===== src/rtl/up_dwn_sweep_ctrl.sv =====
// Sweep controller for an external up/down counter.
// Drives the counter from wherever it sits to lo, then runs num_sweeps
// lo->hi->lo triangles and signals completion. Bounds and the sweep count
// are latched when a start is accepted, so the inputs may change while busy.
module up_dwn_sweep_ctrl #(
  parameter int CNT_WIDTH = 5,
  parameter int SWP_WIDTH = 4
) (
  input  logic                 clk,
  input  logic                 rst,
  input  logic                 start,
  input  logic                 abort,
  input  logic [CNT_WIDTH-1:0] lo,
  input  logic [CNT_WIDTH-1:0] hi,
  input  logic [SWP_WIDTH-1:0] num_sweeps,
  input  logic [CNT_WIDTH-1:0] count,
  output logic                 en,
  output logic                 up_dn,
  output logic                 busy,
  output logic                 done,
  output logic                 err,
  output logic [SWP_WIDTH-1:0] sweep_cnt
);

  typedef enum logic [2:0] {IDLE, SEEK, UP, DOWN, FIN} state_t;

  state_t               state;
  logic [CNT_WIDTH-1:0] lo_q, hi_q;
  logic [SWP_WIDTH-1:0] ns_q;

  logic                 at_lo, at_hi, more;
  logic [SWP_WIDTH:0]   sc_nxt;

  assign at_lo  = (count == lo_q);
  assign at_hi  = (count == hi_q);
  // One extra bit so the +1 can never wrap before the compare.
  assign sc_nxt = {1'b0, sweep_cnt} + {{SWP_WIDTH{1'b0}}, 1'b1};
  assign more   = (sc_nxt < {1'b0, ns_q});
  assign busy   = (state == SEEK) || (state == UP) || (state == DOWN);

  // Counter drive: turn-arounds at lo/hi reverse direction in the same cycle
  // so each bound is visited for exactly one cycle.
  always_comb begin
    en    = 1'b0;
    up_dn = 1'b0;
    case (state)
      SEEK: begin
        en    = 1'b1;
        up_dn = at_lo | (count < lo_q);
      end
      UP: begin
        en    = 1'b1;
        up_dn = ~at_hi;
      end
      DOWN: begin
        if (!at_lo) begin
          en = 1'b1;
        end else if (more) begin
          en    = 1'b1;
          up_dn = 1'b1;
        end
      end
      default: ;
    endcase
    // Reset and abort must freeze the counter in the very cycle they appear.
    if (!rst || (abort && busy)) en = 1'b0;
  end

  // Program sequencing, bound capture, sweep counting and status pulses.
  always_ff @(posedge clk) begin
    if (!rst) begin
      state     <= IDLE;
      lo_q      <= '0;
      hi_q      <= '0;
      ns_q      <= '0;
      sweep_cnt <= '0;
      done      <= 1'b0;
      err       <= 1'b0;
    end else begin
      done <= 1'b0;
      err  <= 1'b0;
      case (state)
        IDLE: begin
          if (start) begin
            if (lo < hi) begin
              lo_q      <= lo;
              hi_q      <= hi;
              ns_q      <= num_sweeps;
              sweep_cnt <= '0;
              if (num_sweeps == '0) begin
                state <= FIN;
                done  <= 1'b1;
              end else begin
                state <= SEEK;
              end
            end else begin
              err <= 1'b1;
            end
          end
        end
        SEEK: begin
          if (abort)      state <= IDLE;
          else if (at_lo) state <= UP;
        end
        UP: begin
          if (abort)      state <= IDLE;
          else if (at_hi) state <= DOWN;
        end
        DOWN: begin
          if (abort) begin
            state <= IDLE;
          end else if (at_lo) begin
            sweep_cnt <= sc_nxt[SWP_WIDTH-1:0];
            if (more) begin
              state <= UP;
            end else begin
              state <= FIN;
              done  <= 1'b1;
            end
          end
        end
        FIN:     state <= IDLE;
        default: state <= IDLE;
      endcase
    end
  end

endmodule


===== config.mk =====
export PLATFORM = asap7
export DESIGN_NAME = up_dwn_sweep_ctrl
export DESIGN_NICKNAME = d
export VERILOG_FILES = /design/src/rtl/up_dwn_sweep_ctrl.sv
export SDC_FILE = /design/constraint.sdc
export NUM_CORES = 1
export LEC_CHECK = 0
export BUFFER_PORTS_ARGS = -buffer_cell BUFx2_ASAP7_75t_R
export CAP_MARGIN = 20
export CELL_PAD_IN_SITES_DETAIL_PLACEMENT = 1
export CELL_PAD_IN_SITES_GLOBAL_PLACEMENT = 2
export CORE_ASPECT_RATIO = 1.1
export CORE_MARGIN = 1.5
export CORE_UTILIZATION = 36
export CORNER = TC
export CTS_BUF_LIST = BUFx8_ASAP7_75t_R
export DETAILED_ROUTE_END_ITERATION = 6
export PLACE_DENSITY = 0.8
export SETUP_SLACK_MARGIN = 2.0
export SYNTH_ARGS = -nofsm -noshare
export SYNTH_HDL_FRONTEND = slang
export SYNTH_SLANG_ARGS = --single-unit

===== constraint.sdc =====
# times in ps, capacitances in fF
create_clock -name clk -period 290 [get_ports clk]
set_input_delay 29 -clock clk [delete_from_list [all_inputs] [get_ports clk]]
set_output_delay 29 -clock clk [all_outputs]
set_load 1 [all_outputs]

==> impl_metrics.env, run 1 <==
export IMPL_first_global_vias=1734
export IMPL_remaining_drc_errors=0
export IMPL_die_w_um=10.3
export IMPL_outcome="finished, violations left"
export IMPL_gp_congestion=0.549
export IMPL_setup_viol=2
export IMPL_cp_common_cell="AO21x1"
export IMPL_tritoncts="done"
export IMPL_die_h_um=11.0
export IMPL_drt_first_iter_violations=18
export IMPL_powerDensity_mw_per_mm2=11000
export IMPL_ant_nets=0
export IMPL_place_inst=271
export IMPL_wl_m2_um=198
export IMPL_via_per_inst=6.28
export IMPL_clk_pin_slew_ps=18
export IMPL_finalClockSkew_ps=2.07
export IMPL_dr_total_vias=1728
export IMPL_finalHoldViolations=0
export IMPL_violations="setup timing"
export IMPL_hp_class="input pin to register"
export IMPL_slew_limit_headroom=0.743
export IMPL_grtUsageTotal=0.0547
export IMPL_syn_area_um2=20.8
export IMPL_regToRegStartpoint="sweep_cnt[1]$_SDFFE_PN0P_"
export IMPL_start_kind="register"
export IMPL_crit_path_max_incr_delay_ps=72
export IMPL_fillerInstances=421
export IMPL_syn_instance_count=170
export IMPL_critPathTopFamily="compound AO/OA/AOI/OAI gates"
export IMPL_dieArea_um2=113
export IMPL_clk_path_buf_depth=2
export IMPL_end_kind="output port"
export IMPL_cts_hold_buf=0
export IMPL_path_class="register to output port"
export IMPL_yosysTopAreaCellShare=0.322
export IMPL_rsz0062_at_grt="true"
export IMPL_cp_arrival_ps=321
export IMPL_antenna_cells=0
export IMPL_wl_m3_um=238
export IMPL_overflow=0
export IMPL_port_buffers=31
export IMPL_wl_per_cell_um=1.77
export IMPL_crit_fanout=7
export IMPL_nets=241
export IMPL_period_share=1.21
export IMPL_ir_drop_v=0.00258
export IMPL_grt_max_degree=27
export IMPL_required_ps=261
export IMPL_cts_root_buf="BUFx8"
export IMPL_io_pins=32
export IMPL_yosys_top_cells_area="DFFHQNx1, OA211x2, NAND2x1"
export IMPL_ys_seq_area_frac=0.322
export IMPL_slew_violations=0
export IMPL_hold_start="start"
export IMPL_final_cells=275
export IMPL_rows=29
export IMPL_fin_ws_ps=-59.8
export IMPL_initial_core_util=0.368
export IMPL_m4WireLength_um=33
export IMPL_drt_first_pass_iters=3
export IMPL_core_area_um2=56.7
export IMPL_worst_slew_pin_slew_ps=82.1
export IMPL_cts_buffers_inserted=3
export IMPL_clk_latency_ps=46
export IMPL_avgSynthCellArea_um2=0.123
export IMPL_rrSetupSlack_ps=4
export IMPL_cts_sinks=23
export IMPL_cap_violations=0
export IMPL_routed_wl_um=486
export IMPL_cp_startpoint="sweep_cnt[1]$_SDFFE_PN0P_"
export IMPL_synth_cell_types=31
export IMPL_seq_area_um2=6.71
export IMPL_layout_commonest_cell="BUFx2"
export IMPL_final_cell_mix="BUFx2, DFFHQNx1, INVx1, BUFx3"
export IMPL_synth_top_area_cell="DFFHQNx1"
export IMPL_p_leak_nw=23.8
export IMPL_yosysWarnings=1
export IMPL_crit_slowest_cell="DFFHQNx1"
export IMPL_holdWs_ps=7.57
export IMPL_synth_nets=193
export IMPL_drive_above_1_share=0.479
export IMPL_multi_input_area_um2=12.6
export IMPL_fmax_mhz=2860
export IMPL_place_hpwl_um=392
export IMPL_grt_pass1_wl_um=802
export IMPL_critPathBufInv=1
export IMPL_min_period_ps=350
export IMPL_areaGrowthSynthToFinish_pct=27.2
export IMPL_pre_cts_slack_ps=-13.8
export IMPL_htree_levels=1
export IMPL_path_cells="XOR2x2 -> AO221x1 -> AO21x1 -> AO21x1 -> AOI21x1 -> AO21x1 -> OA211x2 -> BUFx3"
export IMPL_synth_seq_cells=23
[what timing repair did]
action / 4_1_cts / 5_1_grt
pin swaps: 5 / 5
setup endpoints to repair: 2 / 3
setup buffers: 1 / 0
resized for setup: 3 / 0
[kinds of logic after synthesis]
kind of cell	share of synthesized area
buf+inv	0.0714
xor+xnor	0.0693
fa+ha+maj	0.0126
compound gates	0.293
flops	0.322
simple gates	0.232
[per-stage QoR]
step	power, W	instance area [um^2]	setup TNS, ps	utilization
detailed placement	0.000226	25.9	-23.8	0.457
global route	0.000301	26.5	-132	0.468
floorplan	0.000199	20.8	0	-
CTS	0.000296	26.7	-117	0.470
global placement	0.000224	25.9	-11.9	0.457
finish	0.000291	26.5	-114	0.468
[power by group]
part / internal (W) / switching (W) / total (W)
clock network: 0.0000363 / 0.0000318 / 0.0000681
logic: 0.0000611 / 0.0000454 / 0.000106
registers: 0.000108 / 0.00000846 / 0.000117
total: 0.000205 / 0.0000856 / 0.000291
[layout make-up]
class,instances,share of cell area
timing repair buffer,49,0.148
tap,58,0.0638
inverter,22,0.0363
clock buffer,3,0.0198
sequential,23,0.253
multi-input combinational,119,0.477
clock inverter,1,0.00220
[worst reg2reg max path, delay by kind of cell, from the launching register on]
family	cells	stage delay, ps
xor gates and xnor gates	1	38
and+or+nand+nor	1	27
buffers and inverters	1	21
DFF	1	72
AOI/OAI and AO/OA	5	117
[sequential cells by signal, summed over array words and instances (netlist names)]
| register | flops |
|---|---|
| hi_q | 5 |
| done | 1 |
| state | 3 |
| lo_q | 5 |
| sweep_cnt | 4 |
| ns_q | 4 |
| err | 1 |
[synth_stat cells, drive strengths merged]
cell    number
NAND2       18
OR2          4
AO21        17
NOR2         4
OR3          2
MAJ          2
BUF          6
AO32         5
OAI21        1
AO221        1
DFFHQN      23
AND5         1
AND2         8
OR5          3
AND3         5
OR4          2
OAI22        1
INV         22
AND4         4
AO22         3
OA21         8
AOI21        1
OA211       18
XNOR2        5
NAND3        1
AOI211       1
XOR2         4
[per-layer routing]
metal  share of wire  global-route usage
M5             0.033              0.0138
M7                 0                   0
M3              0.49               0.111
M2              0.41               0.119
M4             0.068              0.0207
M6                 0                   0
[final timing paths]
path	to	depth (start not counted)
hold / removal	err$_SDFF_PN0_	2
setup / recovery	en	8
hold reg to reg	sweep_cnt[3]$_SDFFE_PN0P_	2
setup reg to reg	state[1]$_SDFFE_PN0P_	8
(Power assumes the default switching activity.)
==> run 2: changes to the inputs <==
--- a/config.mk
+++ b/config.mk
@@ -10,11 +10,12 @@
 export CELL_PAD_IN_SITES_DETAIL_PLACEMENT = 1
 export CELL_PAD_IN_SITES_GLOBAL_PLACEMENT = 2
 export CORE_ASPECT_RATIO = 1.1
-export CORE_MARGIN = 1.5
+export CORE_MARGIN = 1
 export CORE_UTILIZATION = 36
 export CORNER = TC
 export CTS_BUF_LIST = BUFx8_ASAP7_75t_R
 export DETAILED_ROUTE_END_ITERATION = 6
+export MAX_ROUTING_LAYER = M5
 export PLACE_DENSITY = 0.8
 export SETUP_SLACK_MARGIN = 2.0
 export SYNTH_ARGS = -nofsm -noshare
==> run 2 against run 1 <==
  * The flow still finishes with violations (setup timing)
  * Utilization is 0.56 points higher
  * Non-clock buffer count is 1 higher
  * Sequential share of layout area decreased by 0.056 points
  * Setup slack improved by 3.5 ps
  * Largest cell class unchanged
==> impl_metrics.env, run 2 (same netlist as run 1, synthesis figures left out) <==
export IMPL_place_inst=272
export IMPL_areaGrowthSynthToFinish_pct=27.8
export IMPL_cap_violations=0
export IMPL_path_cells="OR2x2 -> AO32x1 -> OAI21x1 -> AO21x2 -> AOI21x1 -> AO21x1 -> OA211x2 -> BUFx3"
export IMPL_p_seq_frac=0.401
export IMPL_core_area_um2=56.2
export IMPL_pwr_share_clk=0.235
export IMPL_place_hpwl_um=382
export IMPL_cts_root_buf="BUFx8"
export IMPL_die_h_um=9.98
export IMPL_rows=29
export IMPL_hold_path_end="err$_SDFF_PN0_"
export IMPL_via_per_inst=6.24
export IMPL_dieArea_um2=92.3
export IMPL_grt_max_degree=27
export IMPL_cts_sinks=23
export IMPL_biggestRegsByFlops="hi_q: 5 flops, lo_q: 5 flops"
export IMPL_fmax_mhz=2890
export IMPL_cts_buffers_inserted=3
export IMPL_finalHoldViolations=0
export IMPL_hold_start="start"
export IMPL_clk_pin_slew_ps=17
export IMPL_path_class="register to output port"
export IMPL_min_path_cells=2
export IMPL_clk_latency_ps=46
export IMPL_crit_slowest_cell="DFFHQNx2"
export IMPL_first_global_vias=1810
export IMPL_die_w_um=9.25
export IMPL_cp_startpoint="sweep_cnt[1]$_SDFFE_PN0P_"
export IMPL_gp_congestion=0.608
export IMPL_r2r_end="state[1]$_SDFFE_PN0P_"
export IMPL_io_pins=32
export IMPL_wl_m2_um=179
export IMPL_remaining_drc_errors=0
export IMPL_grtUsageTotal=0.0821
export IMPL_m4WireLength_um=21
export IMPL_ant_nets=0
export IMPL_final_cells=276
export IMPL_grt_pass1_wl_um=768
export IMPL_setup_viol=2
export IMPL_internal_power_w=0.000205
export IMPL_dr_total_vias=1722
export IMPL_holdWs_ps=8.85
export IMPL_nets=242
export IMPL_end_kind="output port"
export IMPL_cp_arrival_ps=317
export IMPL_violations="setup timing"
export IMPL_p_sw_w=0.0000849
export IMPL_outcome="finished, violations left"
export IMPL_finalClockSkew_ps=1.63
export IMPL_worst_slew_pin_slew_ps=81.2
export IMPL_initial_core_util=0.370
export IMPL_clk_path_buf_depth=2
export IMPL_fillerInstances=397
export IMPL_antenna_cells=0
export IMPL_drt_first_pass_iters=4
export IMPL_routed_top_layer="M5"
export IMPL_rsz0062_at_grt="true"
export IMPL_slew_violations=0
export IMPL_port_buffers=31
export IMPL_wl_m3_um=241
export IMPL_powerDensity_mw_per_mm2=10900
export IMPL_p_sw_frac=0.293
export IMPL_start_kind="register"
export IMPL_required_ps=261
export IMPL_tritoncts="done"
export IMPL_routed_wl_um=462
export IMPL_r2r_cells=8
export IMPL_final_cell_mix="BUFx2, INVx1, DFFHQNx1, BUFx3"
export IMPL_p_leak_nw=24.1
export IMPL_rrSetupSlack_ps=7
export IMPL_final_util=0.473
export IMPL_crit_fanout=7
export IMPL_overflow=0
export IMPL_drive_above_1_share=0.491
export IMPL_hp_class="input pin to register"
export IMPL_seq_area_um2=6.72
export IMPL_drt_first_iter_violations=50
export IMPL_min_period_ps=346
export IMPL_slew_limit_headroom=0.746
export IMPL_p_comb_frac=0.365
export IMPL_ir_drop_v=0.00262
export IMPL_wl_per_cell_um=1.67
export IMPL_fin_ws_ps=-56.3
export IMPL_regToRegStartpoint="sweep_cnt[1]$_SDFFE_PN0P_"
export IMPL_layout_commonest_cell="BUFx2"
export IMPL_htree_levels=1
export IMPL_crit_path_max_incr_delay_ps=74
export IMPL_multi_input_area_um2=12.7
export IMPL_period_share=1.19
## run 2: layout make-up
cell class / instances / share of cell area
Timing Repair Buffer: 50 / 0.151
Clock buffer: 3 / 0.0197
Sequential cell: 23 / 0.252
Tap cell: 58 / 0.0635
Inverter: 22 / 0.0361
Multi-Input combinational cell: 119 / 0.475
Clock inverter: 1 / 0.00219
## run 2: critical path: cells and delay by family (launching register included)
kind                   cells  cell delay (ps)
AO/OA/AOI/OAI              6              141
buffers and inverters      1               19
flip-flops                 1               74
AND/OR/NAND/NOR            1               36
## run 2: repair_timing
item                                    in CTS  in global routing
pin swaps                                    6                  4
resized for setup                            3                  1
setup buffers                                1                  0
hold buffers                                 0                  0
endpoints found under the setup margin       2                  3
## run 2: stage by stage
| step | total power (W) | area [um^2] | setup TNS (ps) | worst slack, ps |
|---|---|---|---|---|
| 6_report | 0.000290 | 26.6 | -108 | -56.3 |
| 5_1_grt | 0.000298 | 26.6 | -124 | -64.2 |
| 4_1_cts | 0.000292 | 26.7 | -110 | -55.6 |
| 3_5_place_dp | 0.000224 | 26.0 | -26.7 | -14.7 |
| 3_3_place_gp | 0.000223 | 26.0 | -14.8 | -10.2 |
| 2_1_floorplan | 0.000199 | 20.8 | 0 | 18.4 |
## run 2: worst max path at each step
stage	endpoint	slack [ps]
floorplan	up_dn	18
global placement	up_dn	-10
detailed placement	up_dn	-15
CTS	en	-56
global route	en	-64
finish	en	-56
## run 2: layer usage
layer  vias up  GRT usage
M2         921      0.125
M5           0     0.0195
M7           -          -
M6           0          -
M3          77      0.143
M1         702          -
M4          22     0.0154
## run 2: power groups by stage
stage               combinational (W)  sequential [W]  clock (W)
floorplan                   0.0000803        0.000119          0
global placement             0.000103        0.000119          0
detailed placement           0.000105        0.000119          0
CTS                          0.000108        0.000116  0.0000685
global route                 0.000111        0.000116  0.0000710
finish                       0.000106        0.000116  0.0000679
==> run 3: changes to the inputs <==
--- a/config.mk
+++ b/config.mk
@@ -16,8 +16,9 @@
 export CTS_BUF_LIST = BUFx8_ASAP7_75t_R
 export DETAILED_ROUTE_END_ITERATION = 6
 export MAX_ROUTING_LAYER = M5
-export PLACE_DENSITY = 0.8
+export PLACE_DENSITY_LB_ADDON = 0.1
 export SETUP_SLACK_MARGIN = 2.0
+export SKIP_LAST_GASP = 1
 export SYNTH_ARGS = -nofsm -noshare
 export SYNTH_HDL_FRONTEND = slang
 export SYNTH_SLANG_ARGS = --single-unit
==> run 3 against run 2 <==
  * The flow still finishes with violations (setup timing)
  * Flip-flop and latch count did not move
  * Count of clock-buffer cells in the layout unchanged
  * Final cell count is the same
  * Sequential power barely moved
  * Critical endpoint unchanged
==> impl_metrics.env, run 3 (same netlist as run 1, synthesis figures left out) <==
export IMPL_slew_violations=0
export IMPL_rsz0062_at_grt="true"
export IMPL_gp_congestion=0.566
export IMPL_period_share=1.17
export IMPL_final_cell_mix="BUFx2, INVx1, DFFHQNx1, BUFx3"
export IMPL_die_w_um=9.25
export IMPL_stdcell_area_um2=26.6
export IMPL_dieArea_um2=92.3
export IMPL_fillerInstances=407
export IMPL_initial_core_util=0.370
export IMPL_cts_sinks=23
export IMPL_dr_total_vias=1663
export IMPL_biggestRegsByFlops="hi_q: 5 flops, lo_q: 5 flops"
export IMPL_end_kind="output port"
export IMPL_drt_first_iter_violations=16
export IMPL_place_inst=270
export IMPL_cp_arrival_ps=310
export IMPL_setup_viol=2
export IMPL_grt_max_degree=27
export IMPL_tritoncts="done"
export IMPL_nets=242
export IMPL_fmax_mhz=2950
export IMPL_antenna_cells=0
export IMPL_final_cells=276
export IMPL_via_per_inst=6.03
export IMPL_grt_pass1_wl_um=774
export IMPL_place_hpwl_um=385
export IMPL_worst_slew_pin_slew_ps=84.6
export IMPL_die_h_um=9.98
export IMPL_drive_above_1_share=0.486
export IMPL_first_global_vias=1782
export IMPL_powerDensity_mw_per_mm2=10800
export IMPL_areaGrowthSynthToFinish_pct=27.6
export IMPL_min_period_ps=339
export IMPL_p_leak_nw=24.1
export IMPL_start_kind="register"
export IMPL_remaining_drc_errors=0
export IMPL_violations="setup timing"
export IMPL_cts_buffers_inserted=3
export IMPL_clk_path_buf_depth=2
export IMPL_finalPower_w=0.000287
export IMPL_grtUsageTotal=0.0839
export IMPL_path_class="register to output port"
export IMPL_slew_limit_headroom=0.736
export IMPL_layout_commonest_cell="BUFx2"
export IMPL_pre_cts_slack_ps=-13.5
export IMPL_fin_ws_ps=-48.8
export IMPL_core_area_um2=56.2
export IMPL_io_pins=32
export IMPL_rows=29
export IMPL_port_buffers=31
export IMPL_outcome="finished, violations left"
export IMPL_ant_nets=0
export IMPL_clk_pin_slew_ps=17
export IMPL_htree_levels=1
export IMPL_clk_latency_ps=46
export IMPL_drt_first_pass_iters=3
export IMPL_routed_wl_um=474
export IMPL_hp_class="input pin to register"
export IMPL_finalClockSkew_ps=2.04
export IMPL_cap_violations=0
export IMPL_overflow=0
export IMPL_required_ps=261
export IMPL_cts_root_buf="BUFx8"
export IMPL_placed_cell_area_um2=25.7
export IMPL_ir_drop_v=0.00251
export IMPL_finalHoldViolations=0
export IMPL_crit_fanout=5
export IMPL_wl_per_cell_um=1.72
## run 3: cell count changes in the layout (fill, tap and decap cells not counted)
| cell | change |
|---|---|
| INVx1 | +1 |
| AO21x1 | -1 |
| DFFHQNx1 | +1 |
| DFFHQNx2 | -1 |
| AO21x2 | +1 |
| INVx2 | -1 |
| BUFx3 | -1 |
| BUFx2 | +1 |
## run 3: critical path, stage by stage (launching register included)
cell and delay (ps):
DFFHQNx1 67, OR2x2 35, AO32x1 35, OAI21x1 9
AO21x2 27, AOI21x1 14, AO21x1 23, OA211x2 35
BUFx3 20
## run 3: area by class of cell
type | instances | area [um^2] | share of cell area
clock inverter | 1 | 0.0437 | 0.00164
clock buffer | 3 | 0.525 | 0.0197
timing repair buffer | 50 | 3.99 | 0.150
inverter | 22 | 0.962 | 0.0362
sequential | 23 | 6.71 | 0.252
multi-input combinational | 119 | 12.7 | 0.476
tap | 58 | 1.69 | 0.0636
## run 3: what timing repair did
action | in CTS | in global routing
setup endpoints to repair | 2 | 3
pin swaps | 4 | 3
endpoints found under the hold margin | 0 | 0
gates resized for setup | 1 | 2
setup buffers | 3 | 1
hold buffers | 0 | 0
## run 3: worst paths after layout
path	to	cells past startpoint	from	slack [ps]
setup / recovery	en	8	sweep_cnt[1]$_SDFFE_PN0P_	-49
hold / removal	err$_SDFF_PN0_	2	start	10
setup reg to reg	state[1]$_SDFFE_PN0P_	8	sweep_cnt[1]$_SDFFE_PN0P_	14
hold reg to reg	sweep_cnt[3]$_SDFFE_PN0P_	2	sweep_cnt[3]$_SDFFE_PN0P_	77
## run 3: per-layer routing
metal | routed length [um] | GRT usage | vias to the layer above
M6 | 0 | - | 0
M4 | 17 | 0.0158 | 21
M2 | 190 | 0.128 | 886
M3 | 250 | 0.148 | 54
M1 | - | - | 702
M7 | 0 | - | -
M5 | 15 | 0.0171 | 0
## run 3: power by group
part | switching [W] | leakage (nW) | internal (W) | total (W)
combinational | 0.0000451 | 18.3 | 0.0000591 | 0.000104
clock | 0.0000301 | 0.742 | 0.0000360 | 0.0000661
sequential | 0.00000814 | 5.12 | 0.000108 | 0.000116
## run 3: through the flow
step                 util  hold WS (ps)  TNS [ps]
floorplan               -          35.8         0
global placement    0.458          59.5     -9.75
detailed placement  0.458          60.1     -25.2
CTS                 0.474          9.72     -99.7
global route        0.473          9.67      -109
finish              0.473          9.61     -96.3
